`src/rtl/calc_sequencer.sv`:
```
// Keypad-driven calculator sequencer: builds signed decimal operands, issues one
// add/sub/mul to a shared arithmetic unit over start/done, and handles timeout/overflow.
module calc_sequencer #(
  parameter int WIDTH      = 16,
  parameter int MAX_DIGITS = 5,
  parameter int TIMEOUT    = 64
) (
  input  logic             clk,
  input  logic             nRST,
  input  logic [3:0]       key_digit,
  input  logic             key_valid,
  input  logic             neg_valid,
  input  logic [1:0]       op_sel,
  input  logic             op_valid,
  input  logic             eq_valid,
  input  logic             clr_valid,
  output logic [WIDTH-1:0] au_a,
  output logic [WIDTH-1:0] au_b,
  output logic [1:0]       au_op,
  output logic             au_start,
  input  logic             au_done,
  input  logic [WIDTH-1:0] au_result,
  input  logic             au_ovf,
  output logic [WIDTH-1:0] display,
  output logic             complete,
  output logic             error,
  output logic             busy
);
  localparam int CW = $clog2(MAX_DIGITS + 1);
  localparam int TW = $clog2(TIMEOUT + 1);
  localparam logic [WIDTH+3:0] MAXPOS = {5'b0, {(WIDTH-1){1'b1}}};
  localparam logic [WIDTH-1:0] MINNEG = {1'b1, {(WIDTH-1){1'b0}}};

  typedef enum logic [2:0] {ENTER_A, ENTER_B, ISSUE, WAIT, DONE, ERROR} state_t;

  state_t           state;
  logic [WIDTH-1:0] mag, reg_a, res;
  logic             sign;
  logic [CW-1:0]    cnt;
  logic [1:0]       op;
  logic [TW-1:0]    tmo;

  logic [WIDTH+3:0] mag_ext, mag_next;
  logic             dig_ok;
  logic [WIDTH-1:0] ent_val;

  // mag*10 + digit, widened so the range check sees any overflow past WIDTH
  always_comb begin
    mag_ext  = {4'b0, mag};
    mag_next = (mag_ext << 3) + (mag_ext << 1) + {{WIDTH{1'b0}}, key_digit};
    dig_ok   = (key_digit <= 4'd9) && (cnt < CW'(MAX_DIGITS)) && (mag_next <= MAXPOS);
    ent_val  = sign ? -mag : mag;
  end

  always_comb begin
    display = ent_val;
    case (state)
      DONE:    display = res;
      ERROR:   display = '0;
      default: display = ent_val;
    endcase
  end

  assign busy = (state == ISSUE) || (state == WAIT);

  always_ff @(posedge clk or negedge nRST) begin
    if (!nRST) begin
      state <= ENTER_A; mag <= '0; reg_a <= '0; res <= '0; sign <= 1'b0; cnt <= '0;
      op <= '0; tmo <= '0; au_a <= '0; au_b <= '0; au_op <= '0; au_start <= 1'b0;
      complete <= 1'b0; error <= 1'b0;
    end else if (clr_valid) begin
      state <= ENTER_A; mag <= '0; reg_a <= '0; res <= '0; sign <= 1'b0; cnt <= '0;
      op <= '0; tmo <= '0; au_a <= '0; au_b <= '0; au_op <= '0; au_start <= 1'b0;
      complete <= 1'b0; error <= 1'b0;
    end else begin
      case (state)
        ENTER_A, ENTER_B: begin
          // strobes are prioritised even when the winner turns out to be a no-op
          if (eq_valid) begin
            if (state == ENTER_B && cnt != '0) begin
              au_a <= reg_a; au_b <= ent_val; au_op <= op; au_start <= 1'b1;
              state <= ISSUE;
            end
          end else if (op_valid) begin
            if (op_sel != 2'b11) begin
              if (state == ENTER_A) begin
                reg_a <= ent_val; op <= op_sel;
                mag <= '0; sign <= 1'b0; cnt <= '0;
                state <= ENTER_B;
              end else if (cnt == '0) begin
                op <= op_sel;
              end
            end
          end else if (neg_valid) begin
            sign <= ~sign;
          end else if (key_valid && dig_ok) begin
            mag <= mag_next[WIDTH-1:0];
            cnt <= cnt + 1'b1;
          end
        end
        ISSUE: begin
          au_start <= 1'b0;
          tmo      <= '0;
          state    <= WAIT;
        end
        WAIT: begin
          if (au_done) begin
            if (au_ovf) begin
              error <= 1'b1; state <= ERROR;
            end else begin
              res <= au_result; complete <= 1'b1; state <= DONE;
            end
          end else if (tmo == TW'(TIMEOUT - 1)) begin
            error <= 1'b1; state <= ERROR;
          end else begin
            tmo <= tmo + 1'b1;
          end
        end
        DONE: begin
          if (eq_valid) begin
            // equals on a shown result does nothing
          end else if (op_valid) begin
            if (op_sel != 2'b11) begin
              reg_a <= res; op <= op_sel; complete <= 1'b0;
              mag <= '0; sign <= 1'b0; cnt <= '0;
              state <= ENTER_B;
            end
          end else if (neg_valid) begin
            if (res == MINNEG) begin
              complete <= 1'b0; error <= 1'b1; state <= ERROR;
            end else begin
              res <= -res; reg_a <= -res;
            end
          end else if (key_valid && key_digit <= 4'd9) begin
            complete <= 1'b0;
            mag <= {{(WIDTH-4){1'b0}}, key_digit}; sign <= 1'b0; cnt <= CW'(1);
            state <= ENTER_A;
          end
        end
        ERROR: begin
          complete <= 1'b0;
        end
        default: state <= ENTER_A;
      endcase
    end
  end
endmodule

```
`config.mk`:
```
export PLATFORM = ihp-sg13g2
export DESIGN_NAME = calc_sequencer
export DESIGN_NICKNAME = d
export VERILOG_FILES = /design/src/rtl/calc_sequencer.sv
export SDC_FILE = /design/constraint.sdc
export NUM_CORES = 1
export LEC_CHECK = 0
export ABC_CLOCK_PERIOD_IN_PS = 5900
export BUFFER_PORTS_ARGS = -buffer_cell sg13g2_buf_2
export CAP_MARGIN = 10
export CORE_UTILIZATION = 45
export CTS_CLUSTER_DIAMETER = 30
export DETAILED_ROUTE_END_ITERATION = 16
export PLACE_DENSITY_LB_ADDON = 0.25
export SYNTH_ARGS = -nofsm -noshare
export SYNTH_HDL_FRONTEND = slang
export SYNTH_SLANG_ARGS = --single-unit
```
`constraint.sdc`:
```
create_clock -name clk -period 5.9 [get_ports clk]
set_input_delay 0.59 -clock clk [delete_from_list [all_inputs] [get_ports clk]]
set_output_delay 0.59 -clock clk [all_outputs]
set_load 0.02 [all_outputs]
```
# Yosys cells after proc, flatten, opt, wreduce, memory -nomap -nowiden
# Cells that the tools add are included.
# Widths: inputs -> output; s select.
dict set report totals {
  ff_bits 101
  inputBits 31
  wordCells 218
}
dict set report op_classes {
  n_addsub 6
  order_cmp 3
  n_eq_ne 45
  n_mux 120
  n_bitwise 1
  reduce_logical 29
}
# operator n
set op_table {}
lappend op_table {{$mux 16} 36}
lappend op_table {{$pmux 16 s2} 4}
lappend op_table {{$mux 3} 26}
lappend op_table {{$ne 4x4->1 const B} 16}
lappend op_table {{$ne 3x3->1 const B} 17}
lappend op_table {{$neg 16->16} 2}
lappend op_table {{$mux 1} 30}
lappend op_table {{$mux 2} 13}
lappend op_table {{$mux 7} 3}
lappend op_table {{$reduce_and 7->1} 3}
lappend op_table {{$add 19x17->20} 1}
lappend op_table {{$add 20x4->20} 1}
lappend op_table {{$le 20x15->1 const B} 1}
lappend op_table {{$reduce_and 10->1} 2}
lappend op_table {{$reduce_and 9->1} 2}
lappend op_table {{$eq 16x16->1 const B} 1}
lappend op_table {{$pmux 3 s5} 1}
lappend op_table {{$reduce_bool 3->1} 5}
lappend op_table {{$pmux 7 s2} 1}
lappend op_table {{$ne 5x5->1 const B} 2}
lappend op_table {{$reduce_and 3->1} 3}
lappend op_table {{$reduce_and 8->1} 1}
lappend op_table {{$add 7x1->7 const B} 1}
lappend op_table {{$eq 7x6->1 const B} 1}
lappend op_table {{other kinds (19)} 31}

# Logic depth before layout (Yosys ltp)
# Gate-level depths: netlist of the first run.
dict set report depth {
  ltp_word 11
  ltp_mapped 16
  mapped_depth_nobuf 12
}

# Worst setup path before layout of the first run
# OpenSTA, ideal clock, no wires.
dict set report synth_path {
  path_type {input-to-reg}
  startpoint {in key_digit[2]}
  endpoint {reg cnt[2]}
  setup_time_ps 117
  t_arrival_ps 2314
  slack_ps 3469
  path_stages 14
  cell_sequence {buf_8 nand3_1 a221oi_1 o21ai_1 a21o_2 a221oi_1 a221oi_1 a221oi_1 a21oi_2 mux2_1 a21oi_2 buf_8 nor4_2 a21o_1}
}
dict set report synth_between {
  elab_chain_len 6
  elab_cells_between_ends 10
  cone_classes {add/sub (1); order compare (2); eq/ne (2); reduce/logical (5)}
}
# element line_no
set synth_lines {}
lappend synth_lines {{start, declared} 10} ;# input logic [3:0] key_digit,
lappend synth_lines {{$add 20x4->20 / $le 4x4->1 (equally long branches)} {50, 51, 134}}
lappend synth_lines {{$le 20x15->1 / $logic_and 1x1->1 (equally long branches)} 51} ;# dig_ok = (key_digit <= 4'd9) && (cnt < CW'(MAX_DIGITS)) && (mag_next <= MAXPOS);
lappend synth_lines {{$logic_and 1x1->1} 51}
lappend synth_lines {{$logic_and 1x1->1} 96} ;# end else if (key_valid && dig_ok) begin
lappend synth_lines {{$ne 4x4->1 (no line)} --}
lappend synth_lines {{$reduce_and 10->1 (no line) (*)} --}
lappend synth_lines {{end signal, assigned} 98} ;# cnt <= cnt + 1'b1;
lappend synth_lines {{end, declared} 39} ;# logic [CW-1:0] cnt;
# Every way passes the cells marked *; elsewhere a longest branch is shown, timed or not.
# A chain may end at the register's enable or synchronous reset.

# Final worst setup path of the first run
dict set report layout_path {
  startpoint {reg mag[0]}
  endpoint {out display[14]}
}
dict set report layout_between {
  elab_chain_len 3
}
# element line_no
set layout_lines {}
lappend layout_lines {{start, declared} 37} ;# logic [WIDTH-1:0] mag, reg_a, res;
lappend layout_lines {{start signal, assigned} 97} ;# mag <= mag_next[WIDTH-1:0];
lappend layout_lines {{$neg 16->16} 52} ;# ent_val = sign ? -mag : mag;
lappend layout_lines {{$mux 16} 52}
lappend layout_lines {{$pmux 16 s2} 57} ;# case (state)
lappend layout_lines {{end, declared} 24} ;# output logic [WIDTH-1:0] display,
# No other way between the ends.

==> summary.md, run 1 <==
| Metric | Value |
|---|---|
| DRC violations left | 0 |
| Setup crit start kind | register |
| Max frequency | between 300 and 400 MHz |
| Sum of negative setup slack | 0 ns |
| Required time of the critical path | around 5.3 ns |
| Clk sinks | slightly above 100 |
| Area Overhead vs Synth | 9.992% |
| Reg2Reg Depth | 15 |
| Grt ovf | 0 |
| Final-layout fill cell count | between 1500 and 2000 |
| IO Port Bufs | 84 |
| Final-report hold violation count | 0 |
| Max-fanout violation count | 1 |
| Post-route ant nets | 0 |
| Largest net degree at the start of global routing | 17 |
| Yosys reg bits | 101 |
| Detailed Route WL | a little over 30 mm |
| # nets final | about 1200 |
| Routability cong. | just over 0.5 |
| CTS tree | done |
| Die Wd | 209.5 um |
| Final Skew | roughly 0.014 ns |
| RSZ-0062 raised after global routing | no |
| Mapped cell area | roughly 14000 sq um |
| Critical Path Sink | display[14] |
| Skew-Pair Late Insertion Delay | 0.31 ns |
| Slew Limit Fails | 0 |
| H-Tree Depth | 4 |
| Design area | 15080 sq um |
| Drt via density | 6.398 |
| Die H | between 200 and 250 um |
| CTS buffer count | 17 |
| 1st-iter DRT viols | approximately 400 |
| VDD IR max | 0.006557 V |
| Worst Setup End Kind | output pin |
| Max_cap viols | 0 |
| Final Setup Violations | 0 |
| Avg Cell Area, Syn | between 10 and 15 sq um |
| Cell Area, Placed | roughly 14000 sq um |
| DRT Pass-1 Iters | 5 |
| Clk root buf | buf_8 |
| Slew margin rel. | 84.74% |
| Cell Rows | between 40 and 50 |
| Worst reg2reg setup slack | about 2.9 ns |
| Share of cells above drive strength 1 | 10.99% |
| GRT Total Usage | under 10% |
| Tap Cells | 0 |
| Syn. warnings | 1 |
| WP data arrival | roughly 2.4 ns |
| Initial antenna violation count | 0 |
| # diodes | 0 |
| WL/cell | ~27 um |
| Syn nets | between 1000 and 1500 |
| Reg2reg start | mag[2] |
| PostCTS Resize Cnt | 0 |
| Starting Density | between 40 and 50% |
| Core Region | slightly below 30000 sq um |
| Worst slew pin tran | 0.3827 ns |
| DP HPWL | between 20 and 25 mm |
| Setup repair bufs after CTS | 0 |
| Cts hold-fix bufs | 0 |
| I/O Pins | 85 |
| Outcome | complete, but fails checks |
| Worst-path maximum fanout | 8 |
| Tcrit/Tclk final | 50.64% |
| Leak Pwr | 974.0 nW |
| Worst Hold Class | register to register |
| Clock Tree Buf Depth | 2 |
| Failing checks | max-fanout violations |
| Via count | about 7300 |
| Crit Path Class | register to output pin |
| Die Area | ~44000 sq um |
| Crit path from | mag[0] |
| Top_reg_cell synth | dfrbpq_1 |
| Power per cell area | between 150 and 200 nW/um^2 |
| Sequential share of the synthesized area | between 30% and 40% |
| Number of global-route vias before repair | approximately 7400 |
| R2r endpoint | mag[6] |
| Minimum clock period | ~3.0 ns |
| First-pass GRT wire length | between 40 and 50 mm |
| CTS clk-pin slew, worst paths | about 0.030 ns |
| Cell variety after synth | 37 |
| Cells after synthesis | between 1000 and 1500 |
[flip-flops by register name, summed over array words and instances, names as in the netlist, 3 cells and up]
register and flops:
au_a 16, au_b 16, mag 16, reg_a 16, res 16, tmo 7, cnt 3, state 3
[cell usage in the layout, fill, tap and decap left out, types with 3 or more instances in the layout]
cell type | netlist | routed
nor2_1 | 138 | 138
o21ai_1 | 114 | 114
nand2_1 | 111 | 111
buf_1 | 69 | 110
a21oi_1 | 105 | 105
dfrbpq_1 | 101 | 101
buf_2 | 17 | 84
xnor2_1 | 43 | 43
nor3_1 | 40 | 40
inv_1 | 27 | 38
a22oi_1 | 37 | 37
nand2b_1 | 29 | 29
and2_1 | 22 | 22
a21o_1 | 21 | 21
xor2_1 | 20 | 20
nand3_1 | 20 | 20
nor2b_1 | 17 | 17
buf_16 | 1 | 16
or2_1 | 14 | 14
a221oi_1 | 12 | 12
nor3_2 | 11 | 11
mux2_1 | 10 | 10
nand3b_1 | 4 | 4
a21oi_2 | 4 | 4
inv_2 | 3 | 3
nor2_2 | 3 | 3
nor4_1 | 3 | 3
or4_1 | 3 | 3
or3_1 | 3 | 3
and3_1 | 3 | 3
[where the power goes]
| part | total, mW | internal, mW | switching, mW |
|---|---|---|---|
| combinational | 0.549 | 0.203 | 0.345 |
| clock | 0.628 | 0.412 | 0.216 |
| sequential | 1.09 | 1.04 | 0.0523 |
| total | 2.27 | 1.65 | 0.614 |
[metrics by stage]
step | setup slack (ns) | utilization (%) | instances | hold WS (ns) | total power [mW]
after floorplan | 3.469 | - | 1026 | 0.2581 | 1.499
after global placement | 2.875 | 48.15 | 1118 | 0.2682 | 1.642
after detailed placement | 2.729 | 48.15 | 1118 | 0.2684 | 1.644
after CTS | 2.832 | 50.88 | 1146 | 0.2780 | 2.277
after global routing | 2.636 | 50.88 | 1146 | 0.2875 | 2.364
final | 2.912 | 50.88 | 1146 | 0.2749 | 2.266
[layout make-up]
| class | count | area (sq um) | share of cell area [%] |
|---|---|---|---|
| multi-input cells | 793 | 7593 | 50.35 |
| flip-flops and latches | 101 | 4948 | 32.81 |
| repair buffers | 194 | 1560 | 10.35 |
| clock buffers | 17 | 749.3 | 4.969 |
| inverters | 30 | 168.7 | 1.119 |
| clock inverters | 11 | 59.88 | 0.3971 |
[cell families (layout without fill, tap and decap cells)]
logic type / after synthesis / count (layout) / share of synthesized area [%]
buffers and inverters: 132 / 252 / 8.524
DFF: 101 / 101 / 36.09
xor gates and xnor gates: 63 / 63 / 6.671
muxes: 10 / 10 / 1.324
and+or+nand+nor: 426 / 426 / 26.22
AOI/OAI and AO/OA: 294 / 294 / 21.17
[how the worst min path moves through the flow]
stage                     startpoint  slack (ns)     end  depth (start not counted)
after floorplan               tmo[6]        0.26  tmo[6]                          1
after global placement        tmo[6]        0.27  tmo[6]                          1
after detailed placement      tmo[6]        0.27  tmo[6]                          1
after CTS                     tmo[6]        0.28  tmo[6]                          1
after global routing          tmo[6]        0.29  tmo[6]                          1
final                         tmo[6]        0.27  tmo[6]                          1
[critical path, stage by stage (launching register included)]
cell and delay, ns:
dfrbpq_1 0.24, buf_1 0.18, or2_1 0.17, nand3b_1 0.18
nand2b_1 0.15, or2_1 0.15, nor3_1 0.14, and2_1 0.15
nand2_1 0.07, o21ai_1 0.11, xnor2_1 0.22, nor2_1 0.08
nor2_1 0.11, buf_2 0.13
[synth_stat cells, types with 2 or more instances]
cell type / number / area [sq um]
and2_1: 22 / 199.6
xnor2_1: 43 / 624.2
a21oi_2: 4 / 58.06
nor3_1: 40 / 362.9
inv_1: 27 / 147.0
nand3_1: 20 / 181.4
o21ai_1: 114 / 1034
nor2_2: 3 / 32.66
nor2b_1: 17 / 154.2
nor4_1: 3 / 32.66
nand3b_1: 4 / 50.80
buf_1: 69 / 500.8
dfrbpq_1: 101 / 4948
a22oi_1: 37 / 401.4
and3_1: 3 / 38.10
or2_1: 14 / 127.0
inv_2: 3 / 21.77
buf_8: 9 / 212.3
xor2_1: 20 / 290.3
nand2_1: 111 / 805.6
buf_2: 17 / 154.2
a21o_1: 21 / 266.7
buf_4: 6 / 87.09
a221oi_1: 12 / 174.2
nand2b_1: 29 / 263.1
nor4_2: 2 / 43.55
a21oi_1: 105 / 952.6
nor2_1: 138 / 1002
or4_1: 3 / 43.55
or3_1: 3 / 38.10
nor3_2: 11 / 179.6
mux2_1: 10 / 181.4
[layer usage]
layer   GRT usage (%)  wire length [um]  vias up
Metal5              0                32        -
Metal4         0.2502              1194        2
Metal3          15.96             14830      182
Metal2          21.18             14420     3381
Metal1              -                 -     3767
(Power assumes the default switching activity.)
==> inputs of run 2 (changes only) <==
--- a/config.mk
+++ b/config.mk
@@ -5,7 +5,8 @@
 export SDC_FILE = /design/constraint.sdc
 export NUM_CORES = 1
 export LEC_CHECK = 0
-export ABC_CLOCK_PERIOD_IN_PS = 5900
+export ABC_AREA = 1
+export ABC_CLOCK_PERIOD_IN_PS = 2760
 export BUFFER_PORTS_ARGS = -buffer_cell sg13g2_buf_2
 export CAP_MARGIN = 10
 export CORE_UTILIZATION = 45
==> constraint.sdc (replaced) <==
create_clock -name clk -period 2.76 [get_ports clk]
set_input_delay 0.276 -clock clk [delete_from_list [all_inputs] [get_ports clk]]
set_output_delay 0.276 -clock clk [all_outputs]
set_load 0.02 [all_outputs]
==> run 2 against run 1 <==
  * The flow still finishes with violations (max-fanout violations)
  * Clock power increased by 110%
  * Via count decreased by 14%
  * Non-clock buffer count decreased by 42
  * Global-route usage decreased by 0.34 points
  * Combinational power increased by 140%
  * Final area decreased by 9.1%
==> summary.md, run 2 <==
| Metric | Value |
|---|---|
| R2r endpoint | reg_a[4] |
| Final-layout fill cell count | ~1600 |
| Routability cong. | around 0.5 |
| DRT Pass-1 Iters | 5 |
| Largest net degree at the start of global routing | 17 |
| Worst-path maximum fanout | 8 |
| Critical Path Sink | display[14] |
| Starting Density | between 40% and 50% |
| Required time of the critical path | around 2.5 ns |
| Part of the power in registers | 48.5% |
| Leak Pwr | 877.1 nW |
| Slowest-stage cell, CP | dfrbpq_2 |
| First-pass GRT wire length | approximately 40 mm |
| Worst Hold Class | primary input to register |
| Sw Pwr | 1.443 mW |
| Tcrit/Tclk final | between 90% and 100% |
| # diodes | 0 |
| DRC violations left | 0 |
| Setup crit start kind | register |
| Most frequent cells in the layout | nand2_1, inv_1, o21ai_1 |
| Post-route ant nets | 0 |
| CTS buffer count | 17 |
| Yosys top cell by area | dfrbpq_1 |
| WP data arrival | 2.23 ns |
| Tap Cells | 0 |
| Slew Limit Fails | 0 |
| Power per cell area | about 370 nW/um^2 |
| Avg Cell Area, Syn | 13.36 sq um |
| Top post-synthesis cells by count | nand2_1, o21ai_1, inv_1 |
| Syn. warnings | 1 |
| Via count | 6324 |
| FF+latch area | between 4000 and 5000 sq um |
| Worst slew pin tran | 0.3228 ns |
| VDD IR max | around 0.0070 V |
| Crit Path Class | register to output pin |
| Share of cells above drive strength 1 | between 10% and 20% |
| CTS tree | done |
| Max-fanout violation count | 1 |
| WL/cell | roughly 25 um |
| Reg2Reg Depth | 27 |
| Clock network fraction of total power | 26.0% |
| Syn nets | 950 |
| Cell Area, Placed | 12820 sq um |
| # nets final | between 1000 and 1500 |
| Die Area | 40080 sq um |
| Final Skew | roughly 0.016 ns |
| Reg2reg start | res[0] |
| Clk sinks | between 100 and 150 |
| Final Setup Violations | 0 |
| Slew margin rel. | a little under 90% |
| Grt ovf | 0 |
| Sequential share of the synthesized area | slightly above 40% |
| Crit path from | mag[1] |
| Placed insts | a little over 1000 |
| Drt via density | roughly 6 |
| Core Region | 26760 sq um |
| Cell Rows | 43 |
| P_int | around 3.7 mW |
| Clock Tree Buf Depth | 2 |
| IO Port Bufs | 84 |
| RSZ-0062 raised after global routing | no |
| Top cells by area, synth | dfrbpq_1, nand2_1, o21ai_1 |
| Top_reg_cell synth | dfrbpq_1 |
| Max_cap viols | 0 |
| Combinational share of power | between 20% and 30% |
| Cells after synthesis | approximately 920 |
| H-Tree Depth | 4 |
| Share of the synthesized area in the top cell type | between 40 and 50% |
| Outcome | complete, but fails checks |
| Cell variety after synth | 33 |
| Number of global-route vias before repair | approximately 6400 |
| Area Overhead vs Synth | 11.66% |
| Sum of negative setup slack | 0 ns |
| Worst Setup End Kind | output pin |
| Count leader, synth | nand2_1 |
| DP HPWL | between 20 and 25 mm |
| Die H | between 200 and 250 um |
| Most common cell after layout, fill and taps aside | nand2_1 |
| Post-route insts no fill | ~1100 |
| Detailed Route WL | roughly 26 mm |
| Skew-Pair Late Insertion Delay | 0.31 ns |
| Die Wd | around 200 um |
| Minimum clock period | around 2.5 ns |
| Design area | roughly 14000 sq um |
| Area of the multi-input gates | 5973 sq um |
| Crit-path most repeated cell | inv_1 |
| Clk root buf | buf_8 |
| Initial antenna violation count | 0 |
| GRT Total Usage | around 8.9% |
| Yosys reg bits | around 100 |
| Worst reg2reg setup slack | 0.31 ns |
| I/O Pins | 85 |
| Final-report hold violation count | 0 |
| Mapped cell area | around 12000 sq um |
| Worst-path cell chain | inv_1 -> nand3_1 -> nand2b_1 -> nor2_1 -> inv_1 -> nor2_2 -> nand4_1 -> nor2_1 -> inv_1 -> nor2_2 -> a21o_1 -> o21ai_1 -> a21oi_1 -> xnor2_1 -> o21ai_1 -> buf_2 |
| 1st-iter DRT viols | around 310 |
| CTS clk-pin slew, worst paths | ~0.030 ns |
| Sw frac | 28.19% |
| Peak per-stage delay on the critical path | 0.22 ns |
| Max frequency | 398.6 MHz |
| Failing checks | max-fanout violations |
[run 2: changes by cell type in the layout (fill, tap and decap cells not counted), moves of 15 or more]
| cell | delta |
|---|---|
| inv_1 | +84 |
| nor2_1 | -64 |
| nand2_1 | +52 |
| buf_1 | -47 |
| a21oi_1 | -45 |
| nand2_2 | +41 |
| nor3_1 | -27 |
| nand3_1 | +25 |
| nand2b_1 | -23 |
| and2_1 | -16 |
| a22oi_1 | -15 |
[run 2: metal layers]
metal | wire [um] | vias to the layer above | global-route usage (%) | share of wire, %
Metal1 | - | 3292 | - | -
Metal2 | 12780 | 2893 | 20.59 | 49
Metal3 | 12520 | 137 | 15.13 | 48
Metal4 | 955 | 2 | 0.3100 | 3.6
Metal5 | 4 | - | 0 | 0.015
[run 2: critical path: cells and delay by family, from the launching register on]
family	cells	cell delay, ns
AO/OA/AOI/OAI	4	0.49
AND/OR/NAND/NOR	7	0.76
XOR/XNOR	1	0.15
buffers and inverters	4	0.33
flip-flops	1	0.22
[run 2: timing repair]
| item | 4_1_cts | 5_1_grt |
|---|---|---|
| hold buffers | 0 | 0 |
| setup buffers | 0 | 9 |
| endpoints found under the setup margin | 0 | 14 |
| gates resized for setup | 0 | 9 |
[run 2: per-stage QoR]
step	setup slack, ns	hold WS [ns]	power (mW)	util, %
6_report	0.2510	0.1366	5.117	51.24
5_1_grt	0.005034	0.1321	5.368	51.24
4_1_cts	0.07889	0.1134	5.116	50.92
3_5_place_dp	0.2668	0.2723	3.776	47.89
3_3_place_gp	0.2899	0.2657	3.767	47.89
2_1_floorplan	0.7012	0.2573	3.440	-
[run 2: cell type report]
cell class,instances,area share [%]
multi-input combinational,648,43.56
sequential,101,36.12
timing repair buffer,152,9.222
clock buffer,17,5.464
inverter,124,5.200
clock inverter,11,0.4366
[run 2: logic make-up after synthesis]
| family | after synthesis | share of synthesized area, % |
|---|---|---|
| muxes | 8 | 1.285 |
| AOI/OAI and AO/OA | 210 | 16.30 |
| DFF | 101 | 40.29 |
| xor gates and xnor gates | 40 | 4.728 |
| buffers and inverters | 170 | 11.17 |
| and+or+nand+nor | 390 | 26.22 |
[run 2: worst min-delay path by stage]
| stage | startpoint | slack (ns) | cells past startpoint | endpoint |
|---|---|---|---|---|
| after floorplan | tmo[6] | 0.26 | 1 | tmo[6] |
| after CTS | clr_valid | 0.11 | 2 | error |
| after global placement | tmo[6] | 0.27 | 1 | tmo[6] |
| after global routing | clr_valid | 0.13 | 2 | error |
| final | clr_valid | 0.14 | 2 | error |
| after detailed placement | tmo[6] | 0.27 | 1 | tmo[6] |
[run 2: power by group through the flow]
| stage | clock network (mW) | logic, mW | registers (mW) |
|---|---|---|---|
| global route | 1.40 | 1.46 | 2.51 |
| detailed placement | 0 | 1.28 | 2.50 |
| global placement | 0 | 1.27 | 2.50 |
| floorplan | 0 | 1.01 | 2.43 |
| finish | 1.33 | 1.31 | 2.48 |
| CTS | 1.35 | 1.28 | 2.48 |
==> inputs of run 3 (changes only) <==
--- a/config.mk
+++ b/config.mk
@@ -12,7 +12,7 @@
 export CORE_UTILIZATION = 45
 export CTS_CLUSTER_DIAMETER = 30
 export DETAILED_ROUTE_END_ITERATION = 16
-export PLACE_DENSITY_LB_ADDON = 0.25
+export PLACE_DENSITY = 0.7
 export SYNTH_ARGS = -nofsm -noshare
 export SYNTH_HDL_FRONTEND = slang
 export SYNTH_SLANG_ARGS = --single-unit
==> run 3 against run 2 <==
  * Non-clock buffer count down 12
  * Final cell count decreased by 1.1%
  * Clock skew decreased by 0.0042 ns
  * Core utilization down 0.39 points
  * Critical path type unchanged
  * Worst hold slack better by 0.037 ns
  * Wire length barely moved
  * Clock power about the same
  * Highest routed layer is now Metal4
  * Final area decreased by 0.75%
  * The flow still finishes with violations (max-fanout violations)
  * Flip-flop and latch count is the same
  * Largest cell class unchanged
  * Maximum frequency fell by 1.3%
  * Clock-buffer cell count did not move
  * First-iteration DRC count up 14%
==> summary.md, run 3 (same netlist as run 2, synthesis figures left out) <==
| Metric | Value |
|---|---|
| Detailed Route WL | 26.26 mm |
| Number of global-route vias before repair | between 6000 and 7000 |
| Initial antenna violation count | 0 |
| Minimum clock period | 2.542 ns |
| Crit path from | mag[2] |
| Tap Cells | 0 |
| GRT Total Usage | under 10% |
| Grt ovf | 0 |
| CTS tree | done |
| Most common cell after layout, fill and taps aside | nand2_1 |
| Cts hold-fix bufs | 0 |
| Clock Tree Buf Depth | 2 |
| RSZ-0062 raised after global routing | yes |
| Hold Slack | between 0.15 and 0.2 ns |
| Worst Setup End Kind | output pin |
| H-Tree Depth | 4 |
| Setup crit start kind | register |
| Worst slew pin tran | 0.3306 ns |
| Max-fanout violation count | 1 |
| Cell Area, Placed | roughly 13000 sq um |
| Final-report hold violation count | 0 |
| Design area | between 10000 and 15000 sq um |
| Crit-path most repeated cell | nor2_1 |
| Via count | 6259 |
| Peak per-stage delay on the critical path | around 0.24 ns |
| Final Setup Violations | 0 |
| IO Port Bufs | 84 |
| First-pass GRT wire length | 40.51 mm |
| Die Wd | approximately 200 um |
| # nets final | approximately 1100 |
| WP buf/inv | 4 |
| Max frequency | about 400 MHz |
| Final Skew | approximately 0.012 ns |
| Outcome | complete, but fails checks |
| WP data arrival | roughly 2.3 ns |
| R2r endpoint | reg_a[4] |
| Die H | around 200 um |
| Slowest-stage cell, CP | dfrbpq_1 |
| CTS buffer count | 17 |
| Power per cell area | around 370 nW/um^2 |
| Most frequent cells in the layout | nand2_1, inv_1, o21ai_1 |
| Worst-path cell chain | inv_2 -> nand3_1 -> nand2b_1 -> nor2_1 -> inv_1 -> nor2_1 -> nand4_1 -> nor2_1 -> inv_1 -> nor2_1 -> a21o_1 -> o21ai_1 -> a21oi_1 -> xnor2_1 -> o21ai_1 -> buf_2 |
| Final-layout fill cell count | 1630 |
| Area Overhead vs Synth | 10.81% |
| Share of cells above drive strength 1 | roughly 17% |
| Failing checks | max-fanout violations |
| Required time of the critical path | about 2.5 ns |
| Crit path max-delay family | simple AND/OR/NAND/NOR gates |
| Slew margin rel. | between 80% and 90% |
| Setup repair bufs after CTS | 0 |
| WL/cell | roughly 25 um |
| Max_cap viols | 0 |
| Overall power | approximately 5.1 mW |
| CTS clk-pin slew, worst paths | ~0.030 ns |
| Worst Hold Class | primary input to register |
| Largest net degree at the start of global routing | 17 |
| # diodes | 0 |
| DRC violations left | 0 |
| Die Area | ~40000 sq um |
| Clk root buf | buf_8 |
| Worst reg2reg setup slack | between 0.2 and 0.3 ns |
| Reg2reg start | res[0] |
| PostCTS Resize Cnt | 0 |
| DP HPWL | roughly 21 mm |
| Leak Pwr | a little under 900 nW |
| Skew-Pair Late Insertion Delay | roughly 0.3 ns |
| Crit path depth | 16 |
| Clk sinks | about 100 |
| Starting Density | a little under half |
| Tcrit/Tclk final | between 90 and 100% |
| Reg2Reg Depth | 27 |
| Worst-path maximum fanout | 5 |
| Critical Path Sink | display[14] |
| Core Region | 26760 sq um |
| Crit Path Class | register to output pin |
| 1st-iter DRT viols | approximately 360 |
| Drt via density | between 6 and 7 |
| Final Util | about half |
| Routability cong. | between 0.5 and 0.6 |
| Sum of negative setup slack | 0 ns |
| VDD IR max | roughly 0.0064 V |
| Slew Limit Fails | 0 |
| Cell Rows | between 40 and 50 |
| Post-route ant nets | 0 |
| DRT Pass-1 Iters | 4 |
| I/O Pins | 85 |
-- run 3: how the worst min path moves through the flow --
| stage | from | endpoint | slack, ns | cells past startpoint |
|---|---|---|---|---|
| floorplan | tmo[6] | tmo[6] | 0.26 | 1 |
| global placement | tmo[6] | tmo[6] | 0.27 | 1 |
| detailed placement | tmo[4] | tmo[4] | 0.28 | 2 |
| CTS | clr_valid | error | 0.14 | 2 |
| global route | op_sel[1] | op[1] | 0.15 | 3 |
| finish | op_sel[0] | op[0] | 0.17 | 3 |
-- run 3: where the power goes --
group	switching (mW)	internal [mW]	total (mW)
registers	0.153	2.33	2.48
clock network	0.440	0.879	1.32
logic	0.830	0.452	1.28
-- run 3: worst reg2reg max path, stage delays in order, from the launching register on --
cell	delay, ns
dfrbpq_1	0.22
nor2_2	0.10
inv_2	0.04
nor2_1	0.05
inv_1	0.04
nor2_1	0.07
inv_2	0.05
nor2_2	0.05
inv_2	0.05
nor2_1	0.07
inv_2	0.06
nor2_2	0.06
inv_2	0.04
nor2_1	0.10
inv_2	0.07
nor2_2	0.06
inv_2	0.05
nor2_2	0.07
nand2_2	0.08
nor2_1	0.12
nand2_2	0.09
nor2_2	0.08
nand2_2	0.08
nor2_2	0.11
nand2_1	0.08
nand2_2	0.11
buf_2	0.17
mux2_2	0.20
-- run 3: layout make-up --
| type | count | area, sq um | share of cell area, % |
|---|---|---|---|
| inverter | 124 | 713.1 | 5.239 |
| multi-input combinational | 648 | 5962 | 43.81 |
| clock inverter | 11 | 59.88 | 0.4399 |
| sequential | 101 | 4952 | 36.38 |
| timing repair buffer | 140 | 1174 | 8.626 |
| clock buffer | 17 | 749.3 | 5.506 |
-- run 3: metrics by stage --
stage	worst slack, ns	std cells
after global placement	0.3401	1013
after global routing	-0.01176	1041
after CTS	0.1749	1041
after detailed placement	0.2844	1013
final	0.2180	1041
after floorplan	0.7012	919
-- run 3: routing by layer --
layer | track usage [%] | vias up | wire length (um)
Metal1 | - | 3266 | -
Metal2 | 20.94 | 2847 | 13260
Metal3 | 14.39 | 146 | 12130
Metal4 | 0.1661 | 0 | 871
Metal5 | 0 | - | 0
